`config.mk`:
```
export PLATFORM = ihp-sg13g2
export DESIGN_NAME = conv_addr_sequencer_flat
export DESIGN_NICKNAME = d
export VERILOG_FILES = /design/src/rtl/conv_addr_sequencer_if.sv /design/src/rtl/conv_addr_sequencer.sv /design/src/flat_wrapper.sv
export SDC_FILE = /design/constraint.sdc
export NUM_CORES = 1
export LEC_CHECK = 0
export BUFFER_PORTS_ARGS = -buffer_cell sg13g2_buf_1
export CAP_MARGIN = 20
export CORE_MARGIN = 20
export CORE_UTILIZATION = 32
export CTS_CLUSTER_DIAMETER = 150
export DETAILED_ROUTE_END_ITERATION = 8
export HOLD_SLACK_MARGIN = 0.05
export PLACE_DENSITY_LB_ADDON = 0.15
export SYNTH_ARGS = -nofsm -noshare
export SYNTH_HDL_FRONTEND = slang
export SYNTH_SLANG_ARGS = --single-unit
```
`constraint.sdc`:
```
create_clock -name clk -period 3.03 [get_ports clk]
set_clock_uncertainty 0.05 [all_clocks]
set_input_delay 0.303 -clock clk [delete_from_list [all_inputs] [get_ports clk]]
set_output_delay 0.303 -clock clk [all_outputs]
set_load 0.05 [all_outputs]
```
`src/rtl/conv_addr_sequencer_if.sv`:
```
// Handshake bundle between the conv address sequencer, its pixel source,
// the MAC stage and the 4-to-16 row decoder.
interface conv_addr_sequencer_if #(
  parameter int AW    = 4,
  parameter int WIN_W = 2
);
  logic             start_load;
  logic             start_conv;
  logic             pix_valid;
  logic             rd_ready;
  logic [AW-1:0]    addr;
  logic             wr_en;
  logic             rd_valid;
  logic             first_tap;
  logic             last_tap;
  logic [WIN_W-1:0] win_idx;
  logic             busy;
  logic             done;

  modport slave (
    input  start_load, start_conv, pix_valid, rd_ready,
    output addr, wr_en, rd_valid, first_tap, last_tap, win_idx, busy, done
  );

  modport master (
    output start_load, start_conv, pix_valid, rd_ready,
    input  addr, wr_en, rd_valid, first_tap, last_tap, win_idx, busy, done
  );
endinterface

```
`src/rtl/conv_addr_sequencer.sv`:
```
// Address sequencer for the pixel store: raster LOAD pass, then per-window,
// per-tap SCAN read addresses for a KxK convolution over an IMG_DIM image.
//
// state | meaning
// IDLE  | waiting for start_load / start_conv (LOAD wins a tie)
// LOAD  | writing pixels in raster order, one per pix_valid
// SCAN  | issuing tap addresses, advancing on rd_valid & rd_ready
// DONE  | one-cycle done pulse, then back to IDLE
module conv_addr_sequencer #(
  parameter int IMG_DIM = 4,
  parameter int K       = 3,
  parameter int AW      = 4
) (
  input  logic clk,
  input  logic rst,
  conv_addr_sequencer_if.slave bus
);

  localparam int NWIN  = IMG_DIM - K + 1;
  localparam int WIN_W = ((NWIN * NWIN) > 1) ? $clog2(NWIN * NWIN) : 1;

  localparam logic [AW-1:0] DIM_V  = AW'(IMG_DIM);
  localparam logic [AW-1:0] NWIN_V = AW'(NWIN);
  localparam logic [AW-1:0] WMAX   = AW'(IMG_DIM - K);
  localparam logic [AW-1:0] KMAX   = AW'(K - 1);
  localparam logic [AW-1:0] LAST_A = AW'(IMG_DIM * IMG_DIM - 1);
  localparam logic          K_ONE  = (K == 1);

  typedef enum logic [1:0] {
    IDLE = 2'd0,
    LOAD = 2'd1,
    SCAN = 2'd2,
    DONE = 2'd3
  } state_t;

  state_t           state_q;
  logic [AW-1:0]    addr_q;
  logic [AW-1:0]    wr_q, wc_q, kr_q, kc_q;
  logic [AW-1:0]    wr_d, wc_d, kr_d, kc_d;
  logic [AW-1:0]    scan_addr_d;
  logic [WIN_W-1:0] win_idx_q;
  logic             rd_valid_q, first_tap_q, last_tap_q, busy_q, done_q;
  logic             tap_last, win_last;

  // Next scan position: kc fastest, then kr, then wc, then wr.
  always_comb begin
    kc_d     = kc_q;
    kr_d     = kr_q;
    wc_d     = wc_q;
    wr_d     = wr_q;
    tap_last = (kr_q == KMAX) && (kc_q == KMAX);
    win_last = (wr_q == WMAX) && (wc_q == WMAX);
    if (kc_q != KMAX) begin
      kc_d = kc_q + AW'(1);
    end else begin
      kc_d = '0;
      if (kr_q != KMAX) begin
        kr_d = kr_q + AW'(1);
      end else begin
        kr_d = '0;
        if (wc_q != WMAX) begin
          wc_d = wc_q + AW'(1);
        end else begin
          wc_d = '0;
          wr_d = (wr_q != WMAX) ? wr_q + AW'(1) : '0;
        end
      end
    end
    scan_addr_d = (wr_d + kr_d) * DIM_V + (wc_d + kc_d);
  end

  always_ff @(posedge clk) begin
    if (rst) begin
      state_q     <= IDLE;
      addr_q      <= '0;
      wr_q        <= '0;
      wc_q        <= '0;
      kr_q        <= '0;
      kc_q        <= '0;
      win_idx_q   <= '0;
      rd_valid_q  <= 1'b0;
      first_tap_q <= 1'b0;
      last_tap_q  <= 1'b0;
      busy_q      <= 1'b0;
      done_q      <= 1'b0;
    end else begin
      case (state_q)
        IDLE: begin
          done_q <= 1'b0;
          if (bus.start_load) begin
            state_q <= LOAD;
            addr_q  <= '0;
            busy_q  <= 1'b1;
          end else if (bus.start_conv) begin
            state_q     <= SCAN;
            addr_q      <= '0;
            wr_q        <= '0;
            wc_q        <= '0;
            kr_q        <= '0;
            kc_q        <= '0;
            win_idx_q   <= '0;
            rd_valid_q  <= 1'b1;
            first_tap_q <= 1'b1;
            last_tap_q  <= K_ONE;
            busy_q      <= 1'b1;
          end
        end

        LOAD: begin
          if (bus.pix_valid) begin
            if (addr_q == LAST_A) begin
              state_q <= DONE;
              addr_q  <= '0;
              done_q  <= 1'b1;
            end else begin
              addr_q <= addr_q + AW'(1);
            end
          end
        end

        SCAN: begin
          if (bus.rd_ready) begin
            if (tap_last && win_last) begin
              state_q     <= DONE;
              addr_q      <= '0;
              wr_q        <= '0;
              wc_q        <= '0;
              kr_q        <= '0;
              kc_q        <= '0;
              win_idx_q   <= '0;
              rd_valid_q  <= 1'b0;
              first_tap_q <= 1'b0;
              last_tap_q  <= 1'b0;
              done_q      <= 1'b1;
            end else begin
              wr_q        <= wr_d;
              wc_q        <= wc_d;
              kr_q        <= kr_d;
              kc_q        <= kc_d;
              addr_q      <= scan_addr_d;
              win_idx_q   <= WIN_W'(wr_d * NWIN_V + wc_d);
              first_tap_q <= (kr_d == '0) && (kc_d == '0);
              last_tap_q  <= (kr_d == KMAX) && (kc_d == KMAX);
            end
          end
        end

        DONE: begin
          state_q <= IDLE;
          done_q  <= 1'b0;
          busy_q  <= 1'b0;
        end

        default: state_q <= IDLE;
      endcase
    end
  end

  // wr_en follows pix_valid combinationally so a write lands in the same cycle.
  assign bus.wr_en     = (state_q == LOAD) && bus.pix_valid;
  assign bus.addr      = addr_q;
  assign bus.rd_valid  = rd_valid_q;
  assign bus.first_tap = first_tap_q;
  assign bus.last_tap  = last_tap_q;
  assign bus.win_idx   = win_idx_q;
  assign bus.busy      = busy_q;
  assign bus.done      = done_q;

endmodule

```
`src/flat_wrapper.sv`:
```
// flat-port wrapper written by rule: the top's interface ports become plain ports
module conv_addr_sequencer_flat 
#(
  parameter int IMG_DIM = 4,
  parameter int K       = 3,
  parameter int AW      = 4
)
  (clk, rst, bus_start_load, bus_start_conv, bus_pix_valid, bus_rd_ready, bus_addr, bus_wr_en, bus_rd_valid, bus_first_tap, bus_last_tap, bus_win_idx, bus_busy, bus_done);
  conv_addr_sequencer_if #(.AW(AW), .WIN_W(2)) bus_i ();
  input  logic clk;
  input  logic rst;
  input wire logic [$bits(bus_i.start_load)-1:0] bus_start_load;
  input wire logic [$bits(bus_i.start_conv)-1:0] bus_start_conv;
  input wire logic [$bits(bus_i.pix_valid)-1:0] bus_pix_valid;
  input wire logic [$bits(bus_i.rd_ready)-1:0] bus_rd_ready;
  output wire logic [$bits(bus_i.addr)-1:0] bus_addr;
  output wire logic [$bits(bus_i.wr_en)-1:0] bus_wr_en;
  output wire logic [$bits(bus_i.rd_valid)-1:0] bus_rd_valid;
  output wire logic [$bits(bus_i.first_tap)-1:0] bus_first_tap;
  output wire logic [$bits(bus_i.last_tap)-1:0] bus_last_tap;
  output wire logic [$bits(bus_i.win_idx)-1:0] bus_win_idx;
  output wire logic [$bits(bus_i.busy)-1:0] bus_busy;
  output wire logic [$bits(bus_i.done)-1:0] bus_done;
  assign bus_i.start_load = bus_start_load;
  assign bus_i.start_conv = bus_start_conv;
  assign bus_i.pix_valid = bus_pix_valid;
  assign bus_i.rd_ready = bus_rd_ready;
  assign bus_addr = bus_i.addr;
  assign bus_wr_en = bus_i.wr_en;
  assign bus_rd_valid = bus_i.rd_valid;
  assign bus_first_tap = bus_i.first_tap;
  assign bus_last_tap = bus_i.last_tap;
  assign bus_win_idx = bus_i.win_idx;
  assign bus_busy = bus_i.busy;
  assign bus_done = bus_i.done;
  conv_addr_sequencer #(.IMG_DIM(IMG_DIM), .K(K), .AW(AW)) u_core (.clk(clk), .rst(rst), .bus(bus_i));
endmodule
```
==> impl_metrics.toml, run 1 <==
[yosys]
synth_top_area_cell = "dfrbpq_1"
ys_types = 33
seq_area_frac_synth_pct = 37.64
synth_warnings = 1
synth_top_area_share_pct = 37.64
syn-cell-area_sq_um = 3645
synth_seq_cells = 28
synth_area_leaders = "dfrbpq_1 (38%), nor2_1 (7.4%), a21oi_1 (6.2%)"
avgSynthCellArea_sq_um = 13.65
syn_inst = 267

[cts]
cts.path.max_buffers = 2
cts-root-buf = "buf_4"
cts_tree = "built"
htreeDepth = 2
clk_latency_ps = 200
post_cts_resized = 0
postCtsSetupBuffers = 0
cts_sinks = 28
clkTransAtPathRegs_ps = 50
cts_inserted_buffers = 5
cts_hold_buf = 0

[power_and_ir_drop]
peakVddDrop_v = 0.001990
power.leakage_uw = 0.4369
power_density_nw_per_um2 = 179.4

[die]
tap_cells = 0
start_util_pct = 33.52
rows = 27
core-area_sq_um = 10880
dieArea_sq_um = 21530
die_x_microns = 146.7
die_h_microns = 146.7
io_pins = 18

[worst_setup_path]
crit_family = "simple AND/OR/NAND/NOR gates"
cp_cell_sequence = "nor2b_2, and4_1, nand3_1, nor4_1, a21oi_1, a21oi_1, o21ai_1, inv_1"
cp-end-kind = "flip-flop"
crit_path_max_fanout = 8
cp-start-kind = "flip-flop"
crit_type = "flip-flop to flip-flop"
critPathLaunch = "u_core.kr_q[1]"
crit_buf_inv = 1
critPathArrivalTime_ps = 1710
r2r_start = "u_core.kr_q[1]"
cp_slowest_cell = "nor4_1"
cp_common_cell = "a21oi_1"
worstPathRequired_ps = 3070
max_stage_delay_ps = 320

[global_routing]
grt_pass1_vias = 1964
grt_overflow_total = 0
grt_pass1_wl_mm = 11.53
grt_usage_pct = 4.643
antenna_found_initial = 0
grt_start_max_net_pins = 9

[routing]
final_antenna_net_count = 0
drcViolationCount = 0
drt_iter0_markers = 112
vias_per_cell = 6.057
avgRoutedWirePerCell_microns = 22.48
num_vias = 1914
wl_mm = 7.104
drtPass1Iterations = 4

[cells_and_area]
fin_area_sq_um = 3992
drive_gt1_share_pct = 3.797
n_antenna_cell = 0
fin_nets = 324
area_growth_syn_to_layout_pct = 9.507
multi_input_area_sq_um = 2038
regArea_sq_um = 1372
fillCellCount = 734
post-route-util_pct = 36.70

[flow_run]
maxCapViolations = 0

[worst_hold_path]
hold_path.class = "primary input to flip-flop"
hp-start = "rst"

[place]
place.gp.congestion = 0.4585
dp_hpwl_mm = 5.624
placed_area_sq_um = 3919
io_buffers = 17

[sta]
setup_viol = 0
fmax_mhz = 597.4
whs_ps = 216.0
grt_setup_unrepaired = "no"
tightest_slew_ps = 366.6
hold_violations = 0
setup_tns_ps = 0
finalCritPeriodShare_pct = 55.25
slew-limit-headroom_pct = 85.38
fin_crit_ps = 1674
timing.final.max_slew_violations = 0
drv_fanout = 0

[outcome]
outcome = "complete, no violations"
## where the power goes
part / internal, uW / switching, uW
combinational: 16.4 / 46.9
sequential: 508 / 4.40
clock: 61.2 / 79.4
## registers in the layout, indices dropped and copies added (netlist names)
register              flops
u_core.bus.last_tap       1
u_core.bus.addr           4
u_core.bus.rd_valid       1
u_core.kc_q               4
u_core.bus.first_tap      1
u_core.bus.win_idx        2
u_core.wc_q               3
u_core.state_q            2
u_core.wr_q               4
u_core.bus.busy           1
u_core.kr_q               4
u_core.bus.done           1
## per-stage QoR
stage / cells / worst slack (ps) / power, uW
6_report: 316 / 1356 / 716.2
5_1_grt: 316 / 1195 / 743.5
4_1_cts: 316 / 1322 / 723.2
3_5_place_dp: 311 / 1344 / 582.9
3_3_place_gp: 311 / 1316 / 583.1
2_1_floorplan: 294 / 1574 / 564.4
## cells in the final DEF, fill, tap and decap left out, drive strengths merged
cell | netlist | routed
a21o | 8 | 8
a21oi | 25 | 25
a221oi | 3 | 3
a22oi | 14 | 14
and2 | 4 | 4
and3 | 1 | 1
and4 | 1 | 1
buf | 17 | 39
dfrbpq | 28 | 28
inv | 11 | 11
mux2 | 3 | 3
nand2 | 22 | 22
nand2b | 3 | 3
nand3 | 14 | 14
nand3b | 3 | 3
nand4 | 5 | 5
nor2 | 40 | 40
nor2b | 5 | 5
nor3 | 9 | 9
nor4 | 4 | 4
o21ai | 25 | 25
or2 | 7 | 7
or3 | 1 | 1
tiehi | 1 | 28
xnor2 | 11 | 11
xor2 | 2 | 2
## logic make-up (layout without fill, tap and decap cells)
group,Yosys count,after routing,synth area share [%]
DFF,28,28,37.64
and+or+nand+nor,119,119,28.63
other,1,28,0.1991
muxes,3,3,1.493
AOI/OAI and AO/OA,75,75,20.60
xor gates and xnor gates,13,13,5.177
buffers and inverters,28,50,6.273
## metal layers
layer	wire [microns]	GRT usage, %	vias to the layer above
Metal5	0	0	-
Metal2	3677	11.35	858
Metal1	-	-	1024
Metal3	3314	7.661	32
Metal4	112	0	0
## area by class of cell
cell class,count,area share (%)
timing repair buffer,34,6.182
multi-input combinational,210,51.05
clock buffer,5,1.818
tie,28,5.091
sequential,28,34.36
inverter,11,1.500
## cell usage after synthesis
master and number:
nor2_1 37, dfrbpq_1 28, a21oi_1 25, o21ai_1 25, nand2_1 22, a22oi_1 14
nand3_1 14, buf_1 11, inv_1 11, xnor2_1 11, a21o_1 8, nor3_1 8
or2_1 7, nand4_1 5, and2_1 4, a221oi_1 3, buf_2 3, mux2_1 3
nand2b_1 3, nand3b_1 3, nor2_2 3, nor2b_1 3, nor4_1 3, buf_8 2
nor2b_2 2, xor2_1 2, and3_1 1, and4_1 1, buf_4 1, nor3_2 1
nor4_2 1, or3_1 1, tiehi 1
## path summary, 6_finish.rpt
check	to	slack [ps]	cells past startpoint
max	u_core.bus.done	1360	8
min reg2reg	u_core.bus.rd_valid	260	2
max reg2reg	u_core.bus.done	1360	8
min	u_core.bus.addr[1]	220	2
No activity file was read; power rests on OpenSTA's default activity.
==> run 2: changes to the inputs <==
==> constraint.sdc (replaced) <==
create_clock -name clk -period 1.7 [get_ports clk]
set_clock_uncertainty 0.05 [all_clocks]
set_input_delay 0.17 -clock clk [delete_from_list [all_inputs] [get_ports clk]]
set_output_delay 0.17 -clock clk [all_outputs]
set_load 0.05 [all_outputs]
==> run 2 against run 1 <==
Effect of this change: routed wire length is 5.1% higher; register-to-register slack worse by 1200 ps; final area is 1.9% higher; die area stayed put; maximum frequency is 6.3% higher; non-clock buffer count is 10 higher.
==> impl_metrics.toml, run 2 (synthesis results as in run 1) <==
[power_and_ir_drop]
power.leakage_uw = 0.4307
intPower_uw = 1044
power_frac_seq_pct = 71.0
peakVddDrop_v = 0.004710
switching_share_pct = 18.74
power.switching_uw = 240.8
p_comb_share_pct = 9.0
power_density_nw_per_um2 = 315.9
clkPwrFrac_pct = 20.1

[worst_setup_path]
cp-start-kind = "flip-flop"
worstPathRequired_ps = 1740
critPathArrivalTime_ps = 1610
cp-end-kind = "flip-flop"
crit_type = "flip-flop to flip-flop"
reg2regPathDepth = 8
crit_path_max_fanout = 6

[cells_and_area]
fillCellCount = 735
mostFrequentLayoutCells = "buf_1 (43), nor2_1 (37), tiehi (28)"
regArea_sq_um = 1374
post-route-util_pct = 37.40
n_antenna_cell = 0
multi_input_area_sq_um = 2038
drive_gt1_share_pct = 4.294
layout.cells.most_common = "buf_1"
area_growth_syn_to_layout_pct = 11.60
fin_nets = 334

[die]
tap_cells = 0
dieArea_sq_um = 21530
start_util_pct = 33.52
die_x_microns = 146.7
die_h_microns = 146.7
core-area_sq_um = 10880
rows = 27
io_pins = 18

[sta]
tightest_slew_ps = 340.7
timing.final.max_slew_violations = 0
fmax_mhz = 635.2
grt_setup_unrepaired = "no"
setup_tns_ps = 0
slew-limit-headroom_pct = 86.41
fin_crit_ps = 1574
setup_viol = 0
drv_fanout = 0
finalCritPeriodShare_pct = 92.61
whs_ps = 114.3
hold_violations = 0

[routing]
avgRoutedWirePerCell_microns = 22.91
metal4WireLength_microns = 211
wl_mm = 7.469
dr.max_layer_used = "Metal4"
vias_per_cell = 5.951
drcViolationCount = 0
wl_metal2_mm = 3.725
drt_iter0_markers = 95
final_antenna_net_count = 0
wl_metal3_mm = 3.532
drtPass1Iterations = 4
num_vias = 1940

[cts]
cts_tree = "built"
cts.path.max_buffers = 2
cts_inserted_buffers = 5
clkTransAtPathRegs_ps = 50
cts_sinks = 28
cts-root-buf = "buf_4"
clk_latency_ps = 200
htreeDepth = 2
cts_hold_buf = 0

[outcome]
outcome = "complete, no violations"

[flow_run]
maxCapViolations = 0

[global_routing]
antenna_found_initial = 0
grt_pass1_vias = 1957
grt_overflow_total = 0
grt_pass1_wl_mm = 11.71
grt_usage_pct = 4.754
grt_start_max_net_pins = 9

[worst_hold_path]
holdPathStages = 2
hold_path.class = "primary input to flip-flop"

[place]
dp_hpwl_mm = 5.891
io_buffers = 17
place.gp.congestion = 0.4574
run 2: changes by cell type in the layout (fill, tap and decap cells not counted), sizes merged:
cell	previous run	this run
buf	39	49
run 2: metal layers:
layer   track usage [%]  vias to the layer above
Metal1                -                     1042
Metal2            11.17                      858
Metal4                0                        0
Metal5                0                        -
Metal3            8.182                       40
run 2: final cells by class:
| class | count | share of cell area (%) |
|---|---|---|
| inverter | 11 | 1.472 |
| sequential | 28 | 33.76 |
| multi-input combinational | 210 | 50.09 |
| timing repair buffer | 44 | 7.895 |
| clock buffer | 5 | 1.784 |
| tie | 28 | 4.996 |
run 2: repair_timing:
action	in CTS	in global routing
resized for setup	0	1
endpoints found under the setup margin	0	4
setup buffers	0	2
run 2: metrics by stage:
stage | worst slack [ps] | std cells | instance area (sq um) | power [uW]
CTS | 82.20 | 324 | 4050 | 1299
global placement | 124.6 | 319 | 3977 | 1042
floorplan | 244.3 | 294 | 3841 | 1006
global route | 4.841 | 326 | 4068 | 1331
detailed placement | 98.26 | 319 | 3977 | 1042
finish | 125.6 | 326 | 4068 | 1285
run 2: final timing paths:
check / from / end / slack, ps
worst max register to register: u_core.kr_q[2] / u_core.bus.addr[3] / 130
worst min-delay path: rst / u_core.bus.addr[1] / 110
worst min register to register: u_core.bus.last_tap / u_core.bus.last_tap / 260
worst max-delay path: u_core.kr_q[2] / u_core.bus.addr[3] / 130
run 2: power groups by stage:
stage               clock (uW)  sequential (uW)  combinational (uW)
floorplan                    0              940                65.9
global placement             0              926                 116
detailed placement           0              926                 116
CTS                        271              911                 116
global route               290              912                 129
finish                     258              912                 115
run 2: worst max-delay path: stages (launching register included):
cell and delay, ps:
dfrbpq_1 230, nor2_2 140, and4_1 260, nand3_1 150, mux2_1 190, xor2_1 120
xnor2_1 110, xnor2_1 100, a21o_1 110
==> run 3: changes to the inputs <==
--- a/config.mk
+++ b/config.mk
@@ -12,6 +12,7 @@
 export CTS_CLUSTER_DIAMETER = 150
 export DETAILED_ROUTE_END_ITERATION = 8
 export HOLD_SLACK_MARGIN = 0.05
+export MAX_ROUTING_LAYER = Metal4
 export PLACE_DENSITY_LB_ADDON = 0.15
 export SYNTH_ARGS = -nofsm -noshare
 export SYNTH_HDL_FRONTEND = slang
==> run 3 against run 2 <==
Effect of this change: die area is the same; sequential power is essentially flat; core utilization is the same; worst hold slack gained 1.7 ps; first-iteration DRC count shrank 15%; maximum frequency shrank 0.14%; combinational power is essentially flat; clock-buffer cell count is the same; via count grew 0.77%; register-to-register slack is essentially flat; critical path depth is the same; power grew 0.11%.
==> impl_metrics.toml, run 3 (synthesis results as in run 1) <==
[cells_and_area]
area_growth_syn_to_layout_pct = 11.60
fillCellCount = 735
n_antenna_cell = 0
regArea_sq_um = 1374
layout.cells.most_common = "buf_1"
multi_input_area_sq_um = 2038
mostFrequentLayoutCells = "buf_1 (43), nor2_1 (37), tiehi (28)"
drive_gt1_share_pct = 4.294
fin_nets = 334

[sta]
grt_setup_unrepaired = "no"
whs_ps = 116.0
finalCritPeriodShare_pct = 92.75
setup_viol = 0
drv_fanout = 0
tightest_slew_ps = 363.3
hold_violations = 0
setup_tns_ps = 0
fin_crit_ps = 1577
fmax_mhz = 634.2
slew-limit-headroom_pct = 85.51
timing.final.max_slew_violations = 0

[routing]
final_antenna_net_count = 0
vias_per_cell = 5.997
drcViolationCount = 0
wl_mm = 7.438
drt_iter0_markers = 81
drtPass1Iterations = 4
num_vias = 1955
avgRoutedWirePerCell_microns = 22.82

[die]
io_pins = 18
die_h_microns = 146.7
tap_cells = 0
dieArea_sq_um = 21530
die_x_microns = 146.7
start_util_pct = 33.52
core-area_sq_um = 10880
rows = 27

[power_and_ir_drop]
power.leakage_uw = 0.4307
power_density_nw_per_um2 = 316.3
peakVddDrop_v = 0.004718

[worst_setup_path]
critPathArrivalTime_ps = 1610
reg2regPathDepth = 8
crit_cells = 8
crit_path_max_fanout = 6
crit_type = "flip-flop to flip-flop"
cp_common_cell = "xnor2_1"
crit_buf_inv = 0
r2r_end = "u_core.bus.addr[3]"
max_stage_delay_ps = 260
crit_family = "simple AND/OR/NAND/NOR gates"
cp-end-kind = "flip-flop"
rrSetupSlack_ps = 120
critPathLaunch = "u_core.kr_q[2]"
cp_cell_sequence = "nor2_2, and4_1, nand3_1, mux2_1, xor2_1, xnor2_1, xnor2_1, a21o_1"
cp-start-kind = "flip-flop"
worstPathRequired_ps = 1740
endpoint = "u_core.bus.addr[3]"
r2r_start = "u_core.kr_q[2]"
cp_slowest_cell = "and4_1"

[cts]
cts_tree = "built"
cts_inserted_buffers = 5
cts.path.max_buffers = 2
cts_sinks = 28
htreeDepth = 2
clk_latency_ps = 200
cts-root-buf = "buf_4"
clkTransAtPathRegs_ps = 50

[global_routing]
grt_usage_pct = 6.619
grt_overflow_total = 0
antenna_found_initial = 0
grt_start_max_net_pins = 9
grt_pass1_wl_mm = 11.71
grt_pass1_vias = 1965

[outcome]
outcome = "complete, no violations"

[place]
io_buffers = 17
place.gp.congestion = 0.5616
dp_hpwl_mm = 5.891

[worst_hold_path]
hold_path.class = "primary input to flip-flop"

[flow_run]
maxCapViolations = 0
[run 3: cell counts in the layout (fill, tap and decap cells not counted)]
No cell type changed its count.
[run 3: layer usage]
| layer | track usage [%] | wire length [microns] | vias up |
|---|---|---|---|
| Metal1 | - | - | 1044 |
| Metal2 | 11.15 | 3817 | 886 |
| Metal3 | 8.198 | 3504 | 25 |
| Metal4 | 0 | 116 | 0 |
| Metal5 | - | 0 | - |
[run 3: repair_timing]
action / in CTS / in global routing
endpoints found under the setup margin: 0 / 4
setup buffers: 0 / 2
hold buffers: 0 / 0
gates resized for setup: 0 / 1
[run 3: final cells by class]
type	instances	share of cell area (%)
clock buffers	5	1.784
inverters	11	1.472
multi-input cells	210	50.09
flip-flops and latches	28	33.76
tie cells	28	4.996
repair buffers	44	7.895
[run 3: how the worst min path moves through the flow]
stage                           to           startpoint  depth (start not counted)  slack (ps)
3_5_place_dp   u_core.bus.last_tap  u_core.bus.last_tap                          2         250
5_1_grt         u_core.bus.addr[1]                  rst                          2         110
2_1_floorplan       u_core.wr_q[3]       u_core.wr_q[3]                          2         250
6_report        u_core.bus.addr[1]                  rst                          2         120
4_1_cts         u_core.bus.addr[1]                  rst                          2         110
3_3_place_gp   u_core.bus.last_tap  u_core.bus.last_tap                          2         240
[run 3: power breakdown]
part	internal [uW]	switching (uW)
Clock	109	149
Combinational	30.4	85.3
Sequential	904	7.94
[run 3: through the flow]
| step | worst slack (ps) | total power, uW | instances | cell area [sq um] | util, % |
|---|---|---|---|---|---|
| after global placement | 124.6 | 1042 | 319 | 3977 | 36.57 |
| final | 123.3 | 1287 | 326 | 4068 | 37.40 |
| after detailed placement | 98.26 | 1042 | 319 | 3977 | 36.57 |
| after floorplan | 244.3 | 1006 | 294 | 3841 | - |
| after global routing | 4.836 | 1331 | 326 | 4068 | 37.40 |
| after CTS | 82.20 | 1299 | 324 | 4050 | 37.24 |
[run 3: worst reg2reg max path: cells and delay by family, from the launching register on]
family / cells / stage delay, ps
simple gates: 3 / 550
compound gates: 1 / 110
flops: 1 / 230
mux: 1 / 190
xor+xnor: 3 / 330
